===== src/rtl/wishbone_cmd_deframer.sv =====
`default_nettype none
// ============================================================================
// Module   : wishbone_cmd_deframer
// Brief    : Assembles header + 4 payload bytes into a 34-bit command word
//            for wishbone_master; flags bad headers, timeouts and overruns.
// Revision : 1.0  initial release
// ============================================================================
module wishbone_cmd_deframer #(
    parameter int         TIMEOUT_CYCLES = 1000,
    parameter logic [3:0] SYNC_NIBBLE    = 4'hA
) (
    input  logic        i_clk,
    input  logic        i_reset_n,
    input  logic        i_rx_stb,
    input  logic [7:0]  i_rx_byte,
    output logic        o_rx_busy,
    output logic        o_cmd_stb,
    output logic [33:0] o_cmd_word,
    input  logic        i_cmd_busy,
    output logic        o_frame_err,
    output logic        o_overflow,
    output logic [7:0]  o_err_count
);

    localparam int                  c_TIMER_W      = $clog2(TIMEOUT_CYCLES);
    localparam logic [c_TIMER_W-1:0] c_TIMEOUT_LAST = c_TIMER_W'(TIMEOUT_CYCLES - 1);

    localparam logic [1:0] c_S_IDLE = 2'd0;
    localparam logic [1:0] c_S_DATA = 2'd1;
    localparam logic [1:0] c_S_OUT  = 2'd2;

    logic [1:0]           r_state;
    logic [1:0]           r_cnt;
    logic [c_TIMER_W-1:0] r_timer;
    logic [1:0]           r_type;
    logic [23:0]          r_payload;
    logic [33:0]          r_cmd_word;
    logic                 r_frame_err;
    logic                 r_overflow;
    logic [7:0]           r_err_count;

    logic                 w_hdr_ok;
    logic [1:0]           w_err_inc;
    logic [8:0]           w_err_sum;
    logic [7:0]           w_err_count_next;

    assign w_hdr_ok = (i_rx_byte[7:4] == SYNC_NIBBLE) && (i_rx_byte[3:2] == 2'b00);

    // Both pulse sources can be added in one cycle; the sum saturates at 8'hFF.
    assign w_err_inc        = {1'b0, r_frame_err} + {1'b0, r_overflow};
    assign w_err_sum        = {1'b0, r_err_count} + {7'd0, w_err_inc};
    assign w_err_count_next = w_err_sum[8] ? 8'hFF : w_err_sum[7:0];

    always_ff @(posedge i_clk or negedge i_reset_n) begin
        if (!i_reset_n) begin
            r_state     <= c_S_IDLE;
            r_cnt       <= 2'd0;
            r_timer     <= '0;
            r_type      <= 2'd0;
            r_payload   <= 24'd0;
            r_cmd_word  <= 34'd0;
            r_frame_err <= 1'b0;
            r_overflow  <= 1'b0;
            r_err_count <= 8'd0;
        end else begin
            r_frame_err <= 1'b0;
            r_overflow  <= 1'b0;
            r_err_count <= w_err_count_next;
            case (r_state)
                c_S_IDLE: begin
                    if (i_rx_stb) begin
                        if (w_hdr_ok) begin
                            r_type  <= i_rx_byte[1:0];
                            r_cnt   <= 2'd0;
                            r_timer <= '0;
                            r_state <= c_S_DATA;
                        end else begin
                            r_frame_err <= 1'b1;
                        end
                    end
                end
                c_S_DATA: begin
                    if (i_rx_stb) begin
                        r_payload <= {r_payload[15:0], i_rx_byte};
                        r_timer   <= '0;
                        r_cnt     <= r_cnt + 2'd1;
                        if (r_cnt == 2'd3) begin
                            r_cmd_word <= {r_type, r_payload, i_rx_byte};
                            r_state    <= c_S_OUT;
                        end
                    end else if (r_timer == c_TIMEOUT_LAST) begin
                        r_frame_err <= 1'b1;
                        r_state     <= c_S_IDLE;
                    end else begin
                        r_timer <= r_timer + 1'b1;
                    end
                end
                c_S_OUT: begin
                    // Any byte offered here is lost, including on the accept cycle.
                    if (i_rx_stb) r_overflow <= 1'b1;
                    if (!i_cmd_busy) r_state <= c_S_IDLE;
                end
                default: r_state <= c_S_IDLE;
            endcase
        end
    end

    assign o_rx_busy   = (r_state == c_S_OUT);
    assign o_cmd_stb   = (r_state == c_S_OUT);
    assign o_cmd_word  = r_cmd_word;
    assign o_frame_err = r_frame_err;
    assign o_overflow  = r_overflow;
    assign o_err_count = r_err_count;

endmodule
`default_nettype wire


===== config.mk =====
export PLATFORM = ihp-sg13g2
export DESIGN_NAME = wishbone_cmd_deframer
export DESIGN_NICKNAME = d
export VERILOG_FILES = /design/src/rtl/wishbone_cmd_deframer.sv
export SDC_FILE = /design/constraint.sdc
export NUM_CORES = 1
export LEC_CHECK = 0
export ABC_AREA = 1
export ABC_CLOCK_PERIOD_IN_PS = 1600
export BUFFER_PORTS_ARGS = -buffer_cell sg13g2_buf_2
export CAP_MARGIN = 20
export CORE_MARGIN = 35
export CORE_UTILIZATION = 55
export CTS_BUF_LIST = sg13g2_buf_4 sg13g2_buf_8
export CTS_CLUSTER_DIAMETER = 30
export DETAILED_ROUTE_END_ITERATION = 6
export PLACE_DENSITY = 0.78
export SYNTH_ARGS = -nofsm -noshare
export SYNTH_HDL_FRONTEND = slang
export SYNTH_SLANG_ARGS = --single-unit
export TNS_END_PERCENT = 5

===== constraint.sdc =====
create_clock -name i_clk -period 1.6 [get_ports i_clk]
set_input_delay 0.32 -clock i_clk [delete_from_list [all_inputs] [get_ports i_clk]]
set_output_delay 0.32 -clock i_clk [all_outputs]
set_load 0.005 [all_outputs]

==> flow_summary.yaml, run 1 <==
status:
  outcome: "finished with violations"
  violations: "max-fanout violations"
logic_synthesis:
  synthXorXnorAreaFrac: 0.00683
  post_synth_mux_area_share: 0.0171
  mappedNetlistNets: 372
  ys.flop_type: "sg13g2_dfrbpq_1"
  yosys.cell_types.count: 23
  netlist_area_um2: 6380
  synthesis.instances: 360
  synth_comb_area_leader: "simple AND/OR/NAND/NOR gates"
  synth_warnings: 1
  synth-simple-area-share: 0.168
  synth-compound-area-share: 0.109
  syn_area_per_cell_um2: 17.7
  postSynthRegisterBits: 84
  synth_sequential_area_ratio: 0.645
place:
  numPlacedInstances: 436
  numPortBuffers: 57
  gpl.final_weighted_congestion: 0.522
  place.detailed.hpwl_um: 8980
timing:
  drv_fanout: 1
  final_hold_viol_count: 0
  finalCritPeriodShare: 0.892
  unrepaired_setup_endpoints_after_global_routing: "no"
  setup-violations-final: 0
  final-max-slew-violation-count: 0
  final_period_minus_worst_setup_slack_ps: 1430
  timing.max_slew.rel_slack: 0.896
  setup_total_negative_slack_ps: 0
  worst_clock_skew_ps: 3.44
  clock.fmax_mhz: 701
  tightestPinTransition_ps: 260
power_and_ir_drop:
  static-leakage-power_nw: 262
  vdd.ir_drop.worst_mv: 11.7
  combinational_share_of_power: 0.193
  p_clk_frac: 0.189
  p_switching_mw: 1.52
  powerDensity_nw_per_um2: 928
  totalPowerFinal_mw: 6.95
  cellInternalPower_mw: 5.43
  seq_power_share: 0.619
  switch_share: 0.219
cts:
  cts_tree: "built"
  numClockSinks: 84
  cts_made_buffers: 17
  root_buffer: "sg13g2_buf_4"
  max-clock-path-buffers: 2
  cts.htree.levels: 4
  worst_setup_hold_path_clk_slew_ps: 30
  clock_latency_ps: 340
critical_path:
  regToRegSetupSlack_ps: 170
  worst-path-max-fanout: 8
  worst_setup_path_start_kind: "register"
  critical_path.reg2reg.startpoint: "r_state[0]$_DFFE_PN0P_"
  cp_data_required_time_ps: 1800
  crit_path_dat_ps: 1630
  timing.setup.critical_path_class: "register to register"
  end_of_the_worst_register_to_register_path: "r_payload[20]$_DFFE_PN0P_"
  reg2reg_depth: 9
  cp_capture_type: "register"
global_routing:
  grt_util_all_layers: 0.0507
  grt_antenna_before_repair: 0
  first_pass_grt_wire_length_um: 17900
  grt_pass1_vias: 2778
  gr-total-overflow: 0
  grt_start_max_net_pins: 17
floorplanning:
  tapCellCount: 0
  row_count: 27
  boundaryPins: 58
  die_h_um: 178
  initial_utilization: 0.581
  floorplan.die_area_um2: 31600
  core_um2: 11000
  die_width_um: 178
finish:
  final_cell_mix: "sg13g2_dfrbpq_1, sg13g2_buf_2, sg13g2_inv_1"
  post_route_cells_drive_above_1_share: 0.178
  instances_no_fill: 465
  sequential_cell_area_um2: 4120
  antenna-diode-count: 0
  areaGrowthSynthToFinish_pct: 17.5
  most_common_library_cell_in_the_layout_ignoring_fill_and_taps: "sg13g2_dfrbpq_1"
  area_of_the_multi_input_gates_um2: 1910
  final.fill_count: 517
  design.final.nets: 467
routing:
  avgViaCountPerCell: 5.72
  routedWlPerCell_um: 24.7
  detail-route-antenna-nets: 0
  detailed_route_iter0_violations: 107
  routed-via-count: 2658
  routed_wl_um: 11500
  detail_route.drc_violations: 0
  tritonroute_pass_1_iters: 4
hold_path:
  hp-start: "i_rx_byte[7]"
  holdCritPathClass: "input port to register"
  holdPathEnd: "r_payload[7]$_DFFE_PN0P_"
  hold_path_depth: 3
flow_run:
  number_of_max_cap_violations: 0
[area by class of cell]
cell class                      instances  area share
Clock inverter                         12     0.00872
Sequential cell                        84       0.549
Timing Repair Buffer                   89       0.101
Clock buffer                           17      0.0523
Multi-Input combinational cell        217       0.255
Inverter                               46      0.0334
[power by group through the flow]
stage | registers, mW | logic [mW] | clock network, mW
2_1_floorplan | 4.29 | 0.695 | 0
3_3_place_gp | 4.31 | 1.34 | 0
3_5_place_dp | 4.33 | 1.39 | 0
4_1_cts | 4.31 | 1.40 | 1.34
5_1_grt | 4.36 | 1.55 | 1.42
6_report | 4.30 | 1.34 | 1.31
[synthesized netlist by cell type, types with 3 or more instances]
| library cell | n | area (µm²) |
|---|---|---|
| sg13g2_buf_1 | 11 | 79.8 |
| sg13g2_nor2b_1 | 5 | 45.4 |
| sg13g2_nor2_1 | 44 | 319 |
| sg13g2_nor2_2 | 3 | 32.7 |
| sg13g2_mux2_1 | 6 | 109 |
| sg13g2_a21oi_1 | 38 | 345 |
| sg13g2_inv_1 | 46 | 250 |
| sg13g2_nand3_1 | 9 | 81.6 |
| sg13g2_nand4_1 | 4 | 43.5 |
| sg13g2_and3_1 | 3 | 38.1 |
| sg13g2_nand2_1 | 52 | 377 |
| sg13g2_dfrbpq_1 | 84 | 4120 |
| sg13g2_o21ai_1 | 37 | 336 |
| sg13g2_xnor2_1 | 3 | 43.5 |
[per-stage QoR]
step / worst slack [ps] / util / cell area, µm² / hold WS (ps)
2_1_floorplan: 467 / - / 6380 / 261
3_3_place_gp: 124 / 0.641 / 7030 / 272
3_5_place_dp: 93.0 / 0.641 / 7030 / 279
4_1_cts: 136 / 0.683 / 7490 / 147
5_1_grt: 45.6 / 0.683 / 7490 / 139
6_report: 173 / 0.683 / 7490 / 159
[sequential cells by signal, indices dropped and copies added (netlist names)]
signal,count
r_payload,24
o_overflow,1
r_timer,10
o_cmd_word,34
o_frame_err,1
r_state,2
o_err_count,8
r_cnt,2
r_type,2
[metal layers]
metal / wire [µm] / vias to the layer above / track usage
Metal3: 5160 / 27 / 0.0823
Metal1: - / 1429 / -
Metal2: 6180 / 1202 / 0.125
Metal4: 128 / 0 / 0
Metal5: 0 / - / 0
[cell families (layout without fill, tap and decap cells)]
| logic type | Yosys count | in the layout |
|---|---|---|
| mux | 6 | 6 |
| buf+inv | 59 | 164 |
| flops | 84 | 84 |
| simple gates | 132 | 132 |
| xor+xnor | 3 | 3 |
| compound gates | 76 | 76 |
[worst max-delay path: stages, from the launching register on]
cell             delay, ps
sg13g2_dfrbpq_1        220
sg13g2_inv_1            50
sg13g2_nor2_1           80
sg13g2_inv_1            80
sg13g2_nor2_2          150
sg13g2_buf_1           170
sg13g2_buf_1           190
sg13g2_buf_1           200
sg13g2_nand2_1          90
sg13g2_o21ai_1          60
[how the worst max path moves through the flow]
stage | startpoint | to | cells after the start
final | r_state[0]$_DFFE_PN0P_ | r_payload[20]$_DFFE_PN0P_ | 9
after floorplan | i_rx_byte[5] | r_timer[8]$_DFFE_PN0P_ | 8
after global routing | r_state[0]$_DFFE_PN0P_ | r_payload[20]$_DFFE_PN0P_ | 9
after global placement | i_rx_stb | o_cmd_word[15]$_DFFE_PN0P_ | 9
after detailed placement | i_rx_stb | o_cmd_word[16]$_DFFE_PN0P_ | 9
after CTS | r_state[0]$_DFFE_PN0P_ | o_cmd_word[15]$_DFFE_PN0P_ | 10
[what timing repair did]
action | in CTS | in global routing
resized for setup | 0 | 1
setup buffers | 0 | 0
hold buffers | 0 | 0
setup endpoints to repair | 0 | 5
(Power assumes the default switching activity.)
==> inputs of run 2 (changes only) <==
Settings changed: ABC_CLOCK_PERIOD_IN_PS 1600 to 1550.
Clock period 1.6 ns to 1.55 ns, I/O delays scaled along.
==> flow_summary.yaml, run 2 (synthesis results as in run 1) <==
status:
  outcome: "finished with violations"
  violations: "max-fanout violations"
floorplanning:
  boundaryPins: 58
  tapCellCount: 0
  core_um2: 11000
  floorplan.die_area_um2: 31600
  row_count: 27
  die_h_um: 178
  die_width_um: 178
  initial_utilization: 0.581
critical_path:
  cp_data_required_time_ps: 1750
  reg2reg_depth: 6
  worst_setup_path_start_kind: "register"
  crit_path_dat_ps: 1590
  cp_slowest_stage_delay_ps: 280
  crit_path_cell_trace: "nor2_2, o21ai_1, nand4_1, nor3_2, nand3_1, o21ai_1"
  end_of_the_worst_register_to_register_path: "o_err_count[2]$_DFF_PN0_"
  regToRegSetupSlack_ps: 160
  critPathSlowestCell: "sg13g2_nand3_1"
  timing.setup.critical_path_class: "register to register"
  path_common_cell: "sg13g2_o21ai_1"
  path_buf_inv: 0
  worst-path-max-fanout: 6
  critical_path.reg2reg.startpoint: "o_frame_err$_DFF_PN0_"
  critical-path-top-delay-family: "simple AND/OR/NAND/NOR gates"
  cp_capture_type: "register"
power_and_ir_drop:
  vdd.ir_drop.worst_mv: 6.96
  static-leakage-power_nw: 263
  powerDensity_nw_per_um2: 953
cts:
  worst_setup_hold_path_clk_slew_ps: 30
  clock_latency_ps: 330
  cts_tree: "built"
  root_buffer: "sg13g2_buf_4"
  cts.htree.levels: 4
  numClockSinks: 84
  hold_buffers: 0
  cts_made_buffers: 17
  max-clock-path-buffers: 2
finish:
  largest_register_ff_count: 34
  design.final.nets: 472
  final.fill_count: 503
  area_of_the_multi_input_gates_um2: 1920
  core_util_final: 0.688
  areaGrowthSynthToFinish_pct: 18.4
  most_common_library_cell_in_the_layout_ignoring_fill_and_taps: "sg13g2_dfrbpq_1"
  post_route_cells_drive_above_1_share: 0.179
  final_area_um2: 7550
  final_cell_mix: "sg13g2_dfrbpq_1, sg13g2_buf_2, sg13g2_inv_1"
  antenna-diode-count: 0
  sequential_cell_area_um2: 4120
hold_path:
  hold_path_depth: 3
  holdCritPathClass: "input port to register"
  holdPathEnd: "r_payload[7]$_DFFE_PN0P_"
  hp-start: "i_rx_byte[7]"
routing:
  avgViaCountPerCell: 5.86
  detailed_route_iter0_violations: 98
  tritonroute_pass_1_iters: 4
  detail-route-antenna-nets: 0
  highest_layer: "Metal4"
  route.metal3.wl_um: 5200
  routed-via-count: 2753
  routed_wl_um: 11500
  detail_route.drc_violations: 0
  routedWlPerCell_um: 24.6
  routedLengthmetal2_um: 6040
  metal4RoutedLength_um: 301
timing:
  finalCritPeriodShare: 0.898
  setup_total_negative_slack_ps: 0
  worst_clock_skew_ps: 2.58
  clock.fmax_mhz: 718
  setup-violations-final: 0
  drv_fanout: 1
  final_period_minus_worst_setup_slack_ps: 1390
  holdWs_ps: 148
  final_hold_viol_count: 0
  timing.max_slew.rel_slack: 0.899
  tightestPinTransition_ps: 254
  final-max-slew-violation-count: 0
  unrepaired_setup_endpoints_after_global_routing: "no"
global_routing:
  grt_start_max_net_pins: 17
  first_pass_grt_wire_length_um: 17900
  grt_util_all_layers: 0.0508
  gr-total-overflow: 0
  grt_antenna_before_repair: 0
  grt_pass1_vias: 2771
place:
  place_area_um2: 7090
  place.detailed.hpwl_um: 9000
  numPortBuffers: 57
  gpl.final_weighted_congestion: 0.520
flow_run:
  number_of_max_cap_violations: 0
run 2: changes by cell type in the layout (fill, tap and decap cells not counted):
cell / previous run / this run
sg13g2_buf_1: 28 / 33
sg13g2_nor2_1: 44 / 43
sg13g2_buf_2: 61 / 59
sg13g2_nor2_2: 3 / 4
sg13g2_buf_8: 16 / 17
sg13g2_buf_4: 1 / 2
run 2: power by group:
group / internal (mW) / switching [mW] / total (mW)
registers: 4.15 / 0.288 / 4.44
clock network: 0.801 / 0.553 / 1.35
logic: 0.655 / 0.751 / 1.41
total: 5.61 / 1.59 / 7.20
run 2: how the worst max path moves through the flow:
stage                                       from                    endpoint  cells past startpoint
after global placement              i_rx_byte[5]      r_timer[7]$_DFFE_PN0P_                     10
after floorplan                     i_rx_byte[5]      r_timer[8]$_DFFE_PN0P_                      8
after global routing      r_state[0]$_DFFE_PN0P_   r_payload[20]$_DFFE_PN0P_                      9
after CTS                 r_state[0]$_DFFE_PN0P_  o_cmd_word[20]$_DFFE_PN0P_                     10
final                      o_frame_err$_DFF_PN0_    o_err_count[2]$_DFF_PN0_                      6
after detailed placement                i_rx_stb  o_cmd_word[20]$_DFFE_PN0P_                      9
run 2: timing repair:
action / 4_1_cts / 5_1_grt
gates resized for setup: 0 / 1
setup buffers: 0 / 0
endpoints found under the setup margin: 0 / 4
run 2: worst reg2reg max path, stage delays in order (launching register included):
cell and delay [ps]:
sg13g2_dfrbpq_1 200, sg13g2_nor2_2 50, sg13g2_o21ai_1 210, sg13g2_nand4_1 240, sg13g2_nor3_2 190, sg13g2_nand3_1 280
sg13g2_o21ai_1 80
run 2: through the flow:
| stage | instances | power, mW | worst slack [ps] |
|---|---|---|---|
| floorplan | 360 | 5.14 | 427 |
| global placement | 441 | 5.83 | 193 |
| detailed placement | 441 | 5.91 | 113 |
| CTS | 470 | 7.29 | 164 |
| global route | 470 | 7.59 | 41.8 |
| finish | 470 | 7.20 | 158 |
run 2: per-layer routing:
layer / up-vias / track usage
Metal1: 1445 / -
Metal2: 1254 / 0.124
Metal3: 54 / 0.0830
Metal4: 0 / 0
Metal5: - / 0
run 2: area by class of cell:
class / count / area share
Clock inverter: 12 / 0.00865
Multi-Input combinational cell: 217 / 0.254
Timing Repair Buffer: 94 / 0.108
Inverter: 46 / 0.0331
Sequential cell: 84 / 0.545
Clock buffer: 17 / 0.0519
==> inputs of run 3 (changes only) <==
Settings changed: PLACE_DENSITY 0.78 to 0.8.
==> flow_summary.yaml, run 3 (synthesis results as in run 1) <==
global_routing:
  grt_pass1_vias: 2835
  grt_util_all_layers: 0.0510
  grt_start_max_net_pins: 17
  gr-total-overflow: 0
  grt_antenna_before_repair: 0
  first_pass_grt_wire_length_um: 17900
power_and_ir_drop:
  totalPowerFinal_mw: 7.20
  static-leakage-power_nw: 264
  cellInternalPower_mw: 5.61
  switch_share: 0.221
  seq_power_share: 0.617
  combinational_share_of_power: 0.194
  p_clk_frac: 0.189
  vdd.ir_drop.worst_mv: 9.26
  p_switching_mw: 1.59
  powerDensity_nw_per_um2: 951
routing:
  routed_wl_um: 11600
  routed-via-count: 2719
  avgViaCountPerCell: 5.75
  detail_route.drc_violations: 0
  routedWlPerCell_um: 24.4
  detail-route-antenna-nets: 0
  tritonroute_pass_1_iters: 5
  detailed_route_iter0_violations: 104
finish:
  final.fill_count: 501
  final_cell_mix: "sg13g2_dfrbpq_1, sg13g2_buf_2, sg13g2_inv_1"
  core_util_final: 0.690
  most_common_library_cell_in_the_layout_ignoring_fill_and_taps: "sg13g2_dfrbpq_1"
  areaGrowthSynthToFinish_pct: 18.7
  largest_register_ff_count: 34
  post_route_cells_drive_above_1_share: 0.180
  design.final.nets: 475
  antenna-diode-count: 0
timing:
  final_period_minus_worst_setup_slack_ps: 1330
  final_hold_viol_count: 0
  tightestPinTransition_ps: 277
  final-max-slew-violation-count: 0
  finalCritPeriodShare: 0.859
  timing.max_slew.rel_slack: 0.890
  drv_fanout: 1
  smallest_setup_slack_after_layout_ps: 219
  setup_total_negative_slack_ps: 0
  clock.fmax_mhz: 751
  setup-violations-final: 0
  holdWs_ps: 150
  worst_clock_skew_ps: 3.04
  unrepaired_setup_endpoints_after_global_routing: "no"
floorplanning:
  die_h_um: 178
  floorplan.die_area_um2: 31600
  initial_utilization: 0.581
  tapCellCount: 0
  die_width_um: 178
  boundaryPins: 58
  row_count: 27
  core_um2: 11000
flow_run:
  number_of_max_cap_violations: 0
cts:
  cts_setup_buffers: 0
  hold_buffers: 0
  cts_made_buffers: 17
  cts.htree.levels: 4
  numClockSinks: 84
  worst_setup_hold_path_clk_slew_ps: 40
  cts_repair_resize_count: 0
  clock_latency_ps: 340
  max-clock-path-buffers: 2
  root_buffer: "sg13g2_buf_4"
  cts_tree: "built"
critical_path:
  crit_path_dat_ps: 1540
  reg2reg_depth: 6
  worst_setup_path_start_kind: "register"
  critical_path.reg2reg.startpoint: "o_frame_err$_DFF_PN0_"
  timing.setup.critical_path_class: "register to register"
  regToRegSetupSlack_ps: 220
  end_of_the_worst_register_to_register_path: "o_err_count[4]$_DFF_PN0_"
  cp_capture_type: "register"
  cp_data_required_time_ps: 1760
  worst-path-max-fanout: 6
place:
  numPortBuffers: 57
  dpl_worst_slack_ps: 176
  gpl.final_weighted_congestion: 0.526
  place.detailed.hpwl_um: 9040
hold_path:
  hp-start: "i_rx_byte[0]"
  holdPathEnd: "r_payload[0]$_DFFE_PN0P_"
  hold_path_depth: 3
  holdCritPathClass: "input port to register"
status:
  violations: "max-fanout violations"
  outcome: "finished with violations"
## run 3: critical path, cell delays in order, from the launching register on
cell and delay (ps):
sg13g2_dfrbpq_1 200, sg13g2_nor2_2 50, sg13g2_o21ai_1 200, sg13g2_nand4_1 220, sg13g2_nor3_2 180, sg13g2_nand3_1 270, sg13g2_o21ai_1 80
## run 3: cell type report
| cell class | instances | area (µm²) | share of cell area |
|---|---|---|---|
| repair buffers | 97 | 833 | 0.110 |
| multi-input cells | 217 | 1910 | 0.253 |
| flip-flops and latches | 84 | 4120 | 0.544 |
| clock buffers | 17 | 392 | 0.0518 |
| clock inverters | 12 | 65.3 | 0.00863 |
| inverters | 46 | 250 | 0.0331 |
## run 3: worst max-delay path by stage
stage / startpoint / end / depth (start not counted)
after floorplan: i_rx_byte[5] / r_timer[8]$_DFFE_PN0P_ / 8
after global placement: i_rx_byte[2] / r_timer[1]$_DFFE_PN0P_ / 8
after global routing: o_overflow$_DFF_PN0_ / o_err_count[4]$_DFF_PN0_ / 6
after CTS: o_frame_err$_DFF_PN0_ / o_err_count[0]$_DFF_PN0_ / 6
final: o_frame_err$_DFF_PN0_ / o_err_count[4]$_DFF_PN0_ / 6
after detailed placement: i_rx_stb / o_cmd_word[19]$_DFFE_PN0P_ / 10
## run 3: per-layer routing
metal / vias up / global-route usage / wire length [µm]
Metal5: - / 0 / 0
Metal2: 1243 / 0.121 / 6090
Metal3: 34 / 0.0869 / 5340
Metal4: 0 / 0 / 131
Metal1: 1442 / - / -
## run 3: power by group through the flow
stage	sequential [mW]	combinational [mW]	clock, mW
after floorplan	4.43	0.718	0
after global placement	4.45	1.38	0
after detailed placement	4.47	1.44	0
after CTS	4.45	1.45	1.38
after global routing	4.51	1.61	1.46
final	4.44	1.40	1.36
## run 3: through the flow
stage	instance area, µm²	cells
after floorplan	6380	360
after global placement	7110	443
after detailed placement	7110	444
after CTS	7570	473
after global routing	7570	473
final	7570	473
